`config.mk`:
```
export PLATFORM = ihp-sg13g2
export DESIGN_NAME = bit_index_packer
export DESIGN_NICKNAME = d
export VERILOG_FILES = /design/src/rtl/bit_index_packer.sv
export SDC_FILE = /design/constraint.sdc
export NUM_CORES = 1
export LEC_CHECK = 0
export BUFFER_PORTS_ARGS = -buffer_cell sg13g2_buf_4
export CORE_MARGIN = 30
export CORE_UTILIZATION = 63
export DETAILED_ROUTE_END_ITERATION = 7
export HOLD_SLACK_MARGIN = 0.12
export PLACE_DENSITY = 0.87
export SLEW_MARGIN = 20
export SYNTH_ARGS = -nofsm -noshare
export SYNTH_HDL_FRONTEND = slang
export SYNTH_SLANG_ARGS = --single-unit
```
`constraint.sdc`:
```
create_clock -name clk -period 4.9 [get_ports clk]
set_clock_uncertainty 0.05 [all_clocks]
set_input_delay 0.735 -clock clk [delete_from_list [all_inputs] [get_ports clk]]
set_output_delay 0.735 -clock clk [all_outputs]
set_load 0.1 [all_outputs]
```
`src/rtl/bit_index_packer.sv`:
```
// bit_index_packer
// Collects a stream of bit-position beats into one DATA_WIDTH word.
// Each word is emitted together with its population count, its
// trailing-zero count and a sticky error flag. The error flag covers
// duplicate positions and out-of-range positions.
// Position value DATA_WIDTH is a null beat: it is accepted and has no effect.
module bit_index_packer #(
   parameter  int DATA_WIDTH = 8,
   localparam int IDX_W      = $clog2(DATA_WIDTH + 1)
) (
   input  logic                  clk,
   input  logic                  rst,
   input  logic                  idx_valid,
   output logic                  idx_ready,
   input  logic [IDX_W-1:0]      idx_data,
   input  logic                  idx_last,
   output logic                  word_valid,
   input  logic                  word_ready,
   output logic [DATA_WIDTH-1:0] word_data,
   output logic [IDX_W-1:0]      word_count,
   output logic [IDX_W-1:0]      word_lowest,
   output logic                  word_error
);

   // Index value that marks a null beat. It is also the lowest-bit result
   // reported for an empty word.
   localparam logic [IDX_W-1:0] NULL_IDX = IDX_W'(DATA_WIDTH);

   typedef enum logic {
      ST_COLLECT = 1'b0,
      ST_OUTPUT  = 1'b1
   } state_t;

   state_t                  state_reg;
   logic                    idx_ready_reg;
   logic                    word_valid_reg;

   // Accumulator and sticky flags for the word currently being collected.
   logic [DATA_WIDTH-1:0]   acc_reg;
   logic [DATA_WIDTH-1:0]   acc_next;
   logic                    dup_reg;
   logic                    dup_next;
   logic                    rng_reg;
   logic                    rng_next;

   // Registered word presented to the consumer.
   logic [DATA_WIDTH-1:0]   word_data_reg;
   logic [IDX_W-1:0]        word_count_reg;
   logic [IDX_W-1:0]        word_lowest_reg;
   logic                    word_error_reg;

   // Per-beat decode.
   logic [DATA_WIDTH-1:0]   hit;
   logic                    beat_accept;
   logic                    beat_in_range;
   logic                    beat_over_range;
   logic                    beat_dup;

   // Statistics chains over the post-beat accumulator.
   // Unpacked arrays keep each stage a separate net.
   logic                    prefix_or [DATA_WIDTH];
   logic [IDX_W-1:0]        cnt_chain [DATA_WIDTH+1];
   logic [IDX_W-1:0]        tz_chain  [DATA_WIDTH+1];

   // One-hot decode of the incoming position. Null and over-range values
   // produce no hit because no bit position matches them.
   generate
      for (genvar gi = 0; gi < DATA_WIDTH; gi++) begin : g_hit
         assign hit[gi] = (idx_data == IDX_W'(gi));
      end
   endgenerate

   // Classify the offered beat and compute the accumulator after it.
   always_comb begin
      beat_accept     = idx_valid && idx_ready_reg;
      beat_in_range   = (idx_data < NULL_IDX);
      beat_over_range = (idx_data > NULL_IDX);
      beat_dup        = beat_in_range && (|(acc_reg & hit));
      acc_next        = acc_reg;
      dup_next        = dup_reg;
      rng_next        = rng_reg;
      if (beat_accept) begin
         acc_next = acc_reg | hit;
         dup_next = dup_reg | beat_dup;
         rng_next = rng_reg | beat_over_range;
      end
   end

   // Population count and trailing-zero count of acc_next.
   // A position counts toward the trailing zeros while every bit at or
   // below it is clear. An all-zero word therefore yields DATA_WIDTH.
   assign cnt_chain[0] = '0;
   assign tz_chain[0]  = '0;
   generate
      for (genvar gi = 0; gi < DATA_WIDTH; gi++) begin : g_stats
         if (gi == 0) begin : g_first
            assign prefix_or[gi] = acc_next[gi];
         end else begin : g_rest
            assign prefix_or[gi] = prefix_or[gi-1] | acc_next[gi];
         end
         assign cnt_chain[gi+1] = cnt_chain[gi] + IDX_W'(acc_next[gi]);
         assign tz_chain[gi+1]  = tz_chain[gi]  + IDX_W'(~prefix_or[gi]);
      end
   endgenerate

   // COLLECT/OUTPUT controller. It also owns the accumulator, the flags and
   // the registered word outputs.
   always_ff @(posedge clk) begin
      if (rst) begin
         state_reg       <= ST_COLLECT;
         idx_ready_reg   <= 1'b1;
         word_valid_reg  <= 1'b0;
         acc_reg         <= '0;
         dup_reg         <= 1'b0;
         rng_reg         <= 1'b0;
         word_data_reg   <= '0;
         word_count_reg  <= '0;
         word_lowest_reg <= NULL_IDX;
         word_error_reg  <= 1'b0;
      end else begin
         case (state_reg)
            ST_COLLECT: begin
               acc_reg <= acc_next;
               dup_reg <= dup_next;
               rng_reg <= rng_next;
               if (beat_accept && idx_last) begin
                  word_data_reg   <= acc_next;
                  word_count_reg  <= cnt_chain[DATA_WIDTH];
                  word_lowest_reg <= tz_chain[DATA_WIDTH];
                  word_error_reg  <= dup_next | rng_next;
                  state_reg       <= ST_OUTPUT;
                  idx_ready_reg   <= 1'b0;
                  word_valid_reg  <= 1'b1;
               end
            end
            ST_OUTPUT: begin
               // The word is held until the consumer takes it. Beats offered
               // meanwhile are not accepted because idx_ready is low.
               if (word_ready) begin
                  state_reg      <= ST_COLLECT;
                  idx_ready_reg  <= 1'b1;
                  word_valid_reg <= 1'b0;
                  acc_reg        <= '0;
                  dup_reg        <= 1'b0;
                  rng_reg        <= 1'b0;
               end
            end
            default: begin
               state_reg      <= ST_COLLECT;
               idx_ready_reg  <= 1'b1;
               word_valid_reg <= 1'b0;
            end
         endcase
      end
   end

   assign idx_ready   = idx_ready_reg;
   assign word_valid  = word_valid_reg;
   assign word_data   = word_data_reg;
   assign word_count  = word_count_reg;
   assign word_lowest = word_lowest_reg;
   assign word_error  = word_error_reg;

endmodule

```
==> results of run 1 <==
final timing paths:
check	start	endpoint	slack [ps]	depth (start not counted)
worst max-delay path	idx_data[0]	word_count[1]	2430	11
worst min register to register	word_count[0]	word_count[0]	250	2
worst max register to register	idx_ready	word_count[1]	2800	10
worst min-delay path	word_count[0]	word_count[0]	250	2
synth_stat cells, drive strengths merged (6+ instances only):
master and count:
a221oi 10, buf 14, o21ai 13, mux2 6
nor2b 7, a21o 6, nor3 21, a21oi 22
nand2 16, nor2 45, inv 13, dfrbpq 30
and2 8, nand3 7
metrics by stage:
| step | power [mW] | area (µm²) | utilization, % | hold WS (ps) |
|---|---|---|---|---|
| floorplan | 0.418 | 3850 | - | 235 |
| global placement | 0.439 | 4180 | 73.4 | 237 |
| detailed placement | 0.441 | 4180 | 73.4 | 240 |
| CTS | 0.565 | 4320 | 75.9 | 250 |
| global route | 0.581 | 4320 | 75.9 | 266 |
| finish | 0.564 | 4320 | 75.9 | 247 |
worst max-delay path, stage by stage:
cell      delay [ps]
buf_4             70
buf_1            190
inv_1            110
nor3_1           210
mux2_1           210
a221oi_1         190
buf_1            200
or3_1            150
nand3_1          150
a221oi_1         230
nor3_2            80
routing by layer:
metal | up-vias | GRT usage, %
Metal4 | 2 | 0.253
Metal5 | - | 0
Metal1 | 999 | -
Metal3 | 98 | 7.99
Metal2 | 870 | 15.8
final cells by class:
type	count	area, µm²
Fill cell	272	1370
Timing Repair Buffer	43	508
Sequential cell	30	1470
Inverter	13	72.6
Clock buffer	9	131
Clock inverter	2	10.9
Multi-Input combinational cell	191	1910
Tie cell	30	218
placed cells by master (no fill, tap or decap), types with 3 or more instances in the layout:
cell type  count
nand2b_1       3
dfrbpq_1      30
tiehi         30
buf_1         16
nor2_1        43
nor4_1         4
a21oi_1       22
inv_1         14
nand4_1        3
nand2_1       16
mux2_1         6
o21ai_1       13
nor2b_1        7
nand3_1        7
and2_1         8
or3_1          3
nand3b_1       3
a221oi_1      10
buf_4         36
nor3_1        19
a21o_1         6
power groups by stage:
stage,logic (mW),clock network [mW],registers [mW]
floorplan,0.0448,0,0.374
global placement,0.0894,0,0.349
detailed placement,0.0912,0,0.350
CTS,0.0914,0.128,0.346
global route,0.0991,0.135,0.347
finish,0.0918,0.126,0.346
cells by family (layout without fill, tap and decap cells):
family	Yosys count	count (layout)	synth area share, %
multiplexers	8	8	5.08
buffers and inverters	27	67	6.83
XOR/XNOR	3	3	1.20
flip-flops	30	30	40.4
AO/OA/AOI/OAI	52	52	15.1
AND/OR/NAND/NOR	128	128	31.2
other	1	30	0.199
==> reports/results.txt, run 1 <==
Pwr per Cell Area -> 130 nW/µm²
post-CTS sizing -> 0
wl on Metal2 -> 3.99 mm
Total Negative Setup Slacks -> 0 ps
die footprint -> 18,500 µm²
placed cell count -> 307
Fin. Hold Viols -> 0
Ports -> 28
final worst slack -> 2430 ps
clock power share -> 22.3%
Hold-fix buffers, CTS -> 0
drc violations -> 0
Tap Cells -> 0
largest net degree at the start of global routing -> 9
CTS Buffer Depth -> 2
DR WL/cell -> 23.2 µm
Cell Rows -> 20
first-pass GRT wire length -> 12.0 mm
Remaining Overflow, GRT -> 0
leakage -> 109 nW
GPL Wtd Cong -> 0.504
Switching Fraction -> 22.0%
Die W -> 136 µm
Max VDD drop -> 0.802 mV
critical path type -> input port to flop
Rel. slew slack -> 88.0%
Slew Limit Fails -> 0
Num CTS Buffers -> 9
Final #Nets -> 327
Routed Metal4 length -> 437 µm
Crit path arrival time -> 2520 ps
share of cells above drive strength 1 -> 14.2%
# Post-CTS Setup Buffers -> 0
crit path time final -> 2470 ps
Worst-path clk slew -> 40 ps
Clk Latency, worst-skew pair -> 220 ps
area leader, netlist -> dfrbpq_1
Syn Area/Cell -> 14.6 µm²
count of state elements after synthesis -> 30
TritonRoute pass-1 iters -> 4
Synthesis Warnings -> 1
antenna violations before repair -> 0
Primary FF master, synth -> dfrbpq_1
Root Driver -> buf_4
H-tree depth -> 3
Final setup viols -> 0
CTS tree -> built
RSZ-0062 raised after global routing -> false
Logic pwr share -> 16.3%
crit path launch type -> input port
Cells after Synth -> 249
synthesized cell area -> 3640 µm²
Metal3 routed WL -> 2.93 mm
Synth top area share -> 40.4%
Layout Area Growth over Synthesis -> 18.8%
Die Y -> 136 µm
Max Freq -> 0.404 GHz
sequential fraction of the synthesis area -> 40.4%
Antenna diodes -> 0
vias post-DR -> 1,969
Synth cell types -> 36
Psw -> 0.124 mW
vias in the first global route -> 1,914
max-cap viol count -> 0
Hold WC Path Type -> flop to flop
worst slack after detailed placement -> 2240 ps
highest routed layer -> Metal5
max-fanout violation count -> 0
Initial Utilization -> 63.9%
leading post-synthesis cells by cell area -> dfrbpq_1 40%, nor2_1 8.6%, a21oi_1 5.5%
DRT antenna net count -> 0
worst-margin pin slew -> 301 ps
Routed WL -> 7.37 mm
Power Internal -> 0.440 mW
Layout Cells excl Fill -> 318
maximum fanout along the worst path -> 8
number of port buffers -> 27
CP required -> 4950 ps
Starting DRT DRC Count -> 161
Core Area -> 5700 µm²
CP endpoint kind -> flop
crit share post-route -> 50.5%
vias per cell -> 6.19
clk sinks -> 30
GRT Overall Usage -> 5.77%
outcome -> finished clean
Seq pwr share -> 61.4%
hpwl dp -> 6.11 mm
Power figures use the tool's default switching activity.
==> inputs of run 2 (changes only) <==
- ABC_AREA: not set -> 1
- CORE_UTILIZATION: 63 -> 57
- PLACE_DENSITY: 0.87 -> 0.81
- clock period: 4.9 -> 2.45 ns (I/O delays scaled with it)
==> reports/results.txt, run 2 <==
RSZ-0062 raised after global routing -> false
Remaining Overflow, GRT -> 0
Layout Area Growth over Synthesis -> 24.8%
most frequent cells after synthesis -> 30 x dfrbpq_1, 30 x o21ai_1, 27 x inv_1, 25 x a21oi_1, 24 x nor2_1
Rel. slew slack -> 88.7%
Worst-path clk slew -> 30 ps
TritonRoute pass-1 iters -> 4
count of state elements after synthesis -> 30
hpwl dp -> 4.84 mm
final core utilization -> 74.3%
most frequent cells in the layout -> 36 x buf_4, 30 x o21ai_1, 30 x dfrbpq_1, 30 x tiehi, 29 x inv_1
# Post-CTS Setup Buffers -> 0
Max VDD drop -> 2.09 mV
global-route Metal2 utilization -> 12.8%
leading post-synthesis cells by cell area -> dfrbpq_1 46%, o21ai_1 8.6%, a21oi_1 7.1%
placed cell count -> 292
Die W -> 135 µm
launch point of the critical path -> idx_valid
post-route cell area -> 3970 µm²
Max Freq -> 0.524 GHz
Metal3 GRT Util -> 7.16%
Syn Area/Cell -> 13.8 µm²
sequential fraction of the synthesis area -> 46.2%
Slew Limit Fails -> 0
drc violations -> 0
CP endpoint kind -> flop
GRT Overall Usage -> 4.84%
Final #Nets -> 312
synthesized cell area -> 3180 µm²
CTS tree -> built
Cell Rows -> 19
Crit-path slowest cell -> a21oi_1
clk sinks -> 30
worst-margin pin slew -> 283 ps
Reg-to-Reg Start -> idx_ready
number of port buffers -> 27
CP cell instances -> buf_4 > nand2_2 > inv_4 > buf_1 > a21oi_1 > inv_1 > nor3_1 > nand2_2 > o21ai_1 > nand2_1 > a21oi_1 > nand2b_1 > nand2b_2 > a21oi_1
Fin. Hold Viols -> 0
H-tree depth -> 3
vias post-DR -> 1,610
max-cap viol count -> 0
Crit path arrival time -> 1950 ps
antenna violations before repair -> 0
area leader, netlist -> dfrbpq_1
Starting DRT DRC Count -> 76
Hold-fix buffers, CTS -> 0
Synthesis Warnings -> 1
Root Driver -> buf_4
Clk Latency, worst-skew pair -> 220 ps
GR Layer Usage Metal4 -> 0.0764%
reg-to-reg slack, setup -> 540 ps
wl on Metal2 -> 3.20 mm
DRT antenna net count -> 0
crit-path max cell delay -> 260 ps
Core Area -> 5340 µm²
Cells after Synth -> 230
worst slack after detailed placement -> 380 ps
CTS Buffer Depth -> 2
Initial Utilization -> 59.5%
GR peak layer -> Metal2
Worst Hold Depth -> 2
crit path time final -> 1910 ps
Die Y -> 135 µm
CP required -> 2490 ps
Synth cell types -> 26
Num CTS Buffers -> 9
Routed WL -> 5.97 mm
most frequent CP cell -> a21oi_1
Total Negative Setup Slacks -> 0 ps
Min Hold Slack -> 256 ps
max-fanout violation count -> 0
critical path type -> input port to flop
Synth top area share -> 46.2%
Final setup viols -> 0
outcome -> finished clean
vias in the first global route -> 1,606
Pwr per Cell Area -> 295 nW/µm²
DR WL/cell -> 19.7 µm
delay-heaviest family, CP -> simple AND/OR/NAND/NOR gates
final worst slack -> 540 ps
Min-Delay Endpoint -> word_valid
Metal3 routed WL -> 2.59 mm
Routed Metal4 length -> 183 µm
crit share post-route -> 78.0%
vias per cell -> 5.31
Antenna diodes -> 0
placed inst area -> 3830 µm²
Crit path buffers/inverters -> 4
Hold WC Path Type -> flop to flop
Worst Hold Launch -> word_valid
first-pass GRT wire length -> 9.73 mm
RR Endpoint -> word_lowest[1]
Ports -> 28
FF-to-FF path depth -> 13
post-CTS sizing -> 0
leakage -> 106 nW
Layout Cells excl Fill -> 303
commonest non-fill, non-tap cell in the layout -> buf_4
share of cells above drive strength 1 -> 21.1%
Tap Cells -> 0
Final Power -> 1.17 mW
Primary FF master, synth -> dfrbpq_1
crit path launch type -> input port
largest net degree at the start of global routing -> 9
GPL Wtd Cong -> 0.478
die footprint -> 18,100 µm²
maximum fanout along the worst path -> 6
## run 2: cell types whose count changed after synthesis, sizes merged, moves of 10 or more
cell	before	now
a221oi	10	0
inv	13	29
nand2	16	33
nand3	7	19
nor2	45	35
nor3	21	2
o21ai	13	30
## run 2: cell type report
type                            count  area (µm²)
Inverter                           29         165
Sequential cell                    30        1470
Tie cell                           30         218
Fill cell                         271        1380
Clock inverter                      2        10.9
Multi-Input combinational cell    164        1500
Clock buffer                        9         131
Timing Repair Buffer               39         479
## run 2: worst register-to-register path, stage by stage (launching register included)
cell	delay, ps
dfrbpq_1	190
nand2_2	110
inv_4	60
buf_1	110
a21oi_1	260
inv_1	130
nor3_1	250
nand2_2	110
o21ai_1	80
nand2_1	110
a21oi_1	120
nand2b_1	100
nand2b_2	40
a21oi_1	70
## run 2: per-layer routing
layer,up-vias,part of all wire (%)
Metal1,888,-
Metal2,686,54
Metal3,36,43
Metal4,0,3.1
Metal5,-,0
## run 2: logic make-up after synthesis
kind of cell	share of synthesized area (%)
DFF	46.2
other	0.228
xor gates and xnor gates	1.37
and+or+nand+nor	28.4
buffers and inverters	6.56
AOI/OAI and AO/OA	17.2
## run 2: worst max-delay path by stage
stage	endpoint	slack, ps	cells past startpoint
finish	word_lowest[1]	540	14
global route	word_lowest[1]	350	13
global placement	word_lowest[1]	430	14
detailed placement	word_lowest[1]	380	14
CTS	word_lowest[1]	580	13
floorplan	word_count[2]	490	20
## run 2: where the power goes
group          internal (mW)  switching, mW
clock                  0.136          0.114
sequential             0.692        0.00951
combinational         0.0628          0.154
total                  0.891          0.278
==> inputs of run 3 (changes only) <==
- ABC_AREA: 1 -> 0
- CORE_UTILIZATION: 57 -> 58
- clock period: 2.45 -> 1.95 ns (I/O delays scaled with it)
==> reports/results.txt, run 3 (synthesis results as in run 1) <==
crit share post-route -> 98.2%
number of port buffers -> 27
first-pass GRT wire length -> 11.9 mm
Clk Latency, worst-skew pair -> 210 ps
Final Power -> 1.47 mW
CTS Buffer Depth -> 2
Remaining Overflow, GRT -> 0
RR Endpoint -> word_count[1]
Antenna diodes -> 0
max-cap viol count -> 0
Final setup viols -> 0
Routed Metal4 length -> 231 µm
final worst slack -> 34.7 ps
largest net degree at the start of global routing -> 9
Min-Delay Endpoint -> word_valid
Layout Area Growth over Synthesis -> 25.1%
CTS tree -> built
Cell Rows -> 20
H-tree depth -> 3
die footprint -> 19,400 µm²
Core Area -> 5950 µm²
delay-heaviest family, CP -> simple AND/OR/NAND/NOR gates
vias post-DR -> 2,010
post-route cell area -> 4550 µm²
TritonRoute pass-1 iters -> 4
final core utilization -> 76.5%
CP cell instances -> nand3b_1 > buf_2 > buf_1 > buf_1 > nor3_1 > o21ai_1 > a221oi_1 > nand3b_1 > buf_1 > nand3_1 > a221oi_1 > nor3_2
Ports -> 28
Die Y -> 139 µm
placed inst area -> 4290 µm²
FF-to-FF path depth -> 12
worst slack after detailed placement -> -68.0 ps
Max VDD drop -> 5.22 mV
Fin. Hold Viols -> 0
DR WL/cell -> 21.8 µm
reg-to-reg slack, setup -> 30 ps
Starting DRT DRC Count -> 161
Crit path arrival time -> 1950 ps
vias in the first global route -> 1,936
critical path type -> flop to flop
Hold WC Path Type -> flop to flop
Worst-path clk slew -> 40 ps
share of cells above drive strength 1 -> 15.7%
outcome -> finished clean
Routed WL -> 7.48 mm
Fill cells -> 271
crit-path max cell delay -> 250 ps
commonest non-fill, non-tap cell in the layout -> nor2_1
Num CTS Buffers -> 9
wl on Metal2 -> 4.09 mm
Initial Utilization -> 61.2%
leakage -> 112 nW
crit path launch type -> flop
Final #Nets -> 347
Crit path buffers/inverters -> 4
Worst Hold Launch -> word_valid
most frequent cells in the layout -> 43 x nor2_1, 36 x buf_4, 36 x buf_1
Metal3 routed WL -> 3.16 mm
clk sinks -> 30
Reg-to-Reg Start -> idx_ready
DRT antenna net count -> 0
most frequent CP cell -> buf_1
Rel. slew slack -> 87.1%
hpwl dp -> 6.00 mm
crit path time final -> 1920 ps
CP endpoint kind -> flop
max-fanout violation count -> 0
GRT Overall Usage -> 5.28%
Max Freq -> 0.522 GHz
Die W -> 139 µm
drc violations -> 0
GPL Wtd Cong -> 0.504
Worst Hold Depth -> 2
Slew Limit Fails -> 0
Pwr per Cell Area -> 323 nW/µm²
Min Hold Slack -> 246 ps
Crit-path slowest cell -> a221oi_1
CP required -> 1990 ps
Root Driver -> buf_4
antenna violations before repair -> 0
worst-margin pin slew -> 324 ps
vias per cell -> 5.86
Tap Cells -> 0
maximum fanout along the worst path -> 5
==> run 3: changes by cell type in the layout (fill, tap and decap cells not counted), sizes merged, moves of 5 or more <==
| cell | change |
|---|---|
| o21ai | -17 |
| a21o | +5 |
| nor2 | +10 |
| nand3 | -12 |
| and2 | +7 |
| a221oi | +10 |
| buf | +29 |
| inv | -16 |
| nor3 | +19 |
| mux2 | +6 |
| nand2 | -17 |
==> run 3: worst register-to-register path: stages (launching register included) <==
cell and delay (ps):
dfrbpq_2 210, nand3b_1 140, buf_2 130, buf_1 80, buf_1 70, nor3_1 210
o21ai_1 100, a221oi_1 150, nand3b_1 120, buf_1 80, nand3_1 140, a221oi_1 250
nor3_2 80
==> run 3: cell type report <==
| cell class | count | area (µm²) | area share, % |
|---|---|---|---|
| clock buffer | 14 | 167 | 3.67 |
| inverter | 13 | 72.6 | 1.59 |
| timing repair buffer | 63 | 677 | 14.9 |
| sequential | 30 | 1470 | 32.3 |
| multi-input combinational | 191 | 1940 | 42.5 |
| tie | 30 | 218 | 4.78 |
| clock inverter | 2 | 10.9 | 0.239 |
==> run 3: what timing repair did <==
| item | CTS | global route |
|---|---|---|
| hold buffers | 0 | 0 |
| endpoints found under the hold margin | 0 | 0 |
| setup buffers | 0 | 8 |
| gates resized for setup | 0 | 4 |
| setup endpoints to repair | 0 | 3 |
==> run 3: per-layer routing <==
| metal | part of all wire (%) | up-vias | GRT usage (%) |
|---|---|---|---|
| Metal5 | 0 | - | 0 |
| Metal1 | - | 1052 | - |
| Metal4 | 3.1 | 0 | 0 |
| Metal3 | 42 | 52 | 8.18 |
| Metal2 | 55 | 906 | 13.5 |
==> run 3: worst max-delay path by stage <==
stage                      startpoint             to  slack, ps  cells past startpoint
final                       idx_ready  word_count[1]         30                     12
after CTS                   idx_ready  word_count[1]         80                     11
after global routing        idx_ready  word_count[1]         -7                     10
after detailed placement  idx_data[3]  word_count[1]        -70                     12
after global placement    idx_data[3]  word_count[1]         30                     12
after floorplan             idx_ready  word_count[1]        110                      9
==> run 3: per-stage QoR <==
step,cells,setup TNS (ps)
finish,343,0
global route,343,-8.08
CTS,335,0
detailed placement,319,-69.6
global placement,319,0
floorplan,278,0
==> run 3: where the power goes <==
part | internal, mW | switching [mW]
combinational | 0.0840 | 0.159
sequential | 0.859 | 0.0113
clock | 0.200 | 0.159
total | 1.14 | 0.329
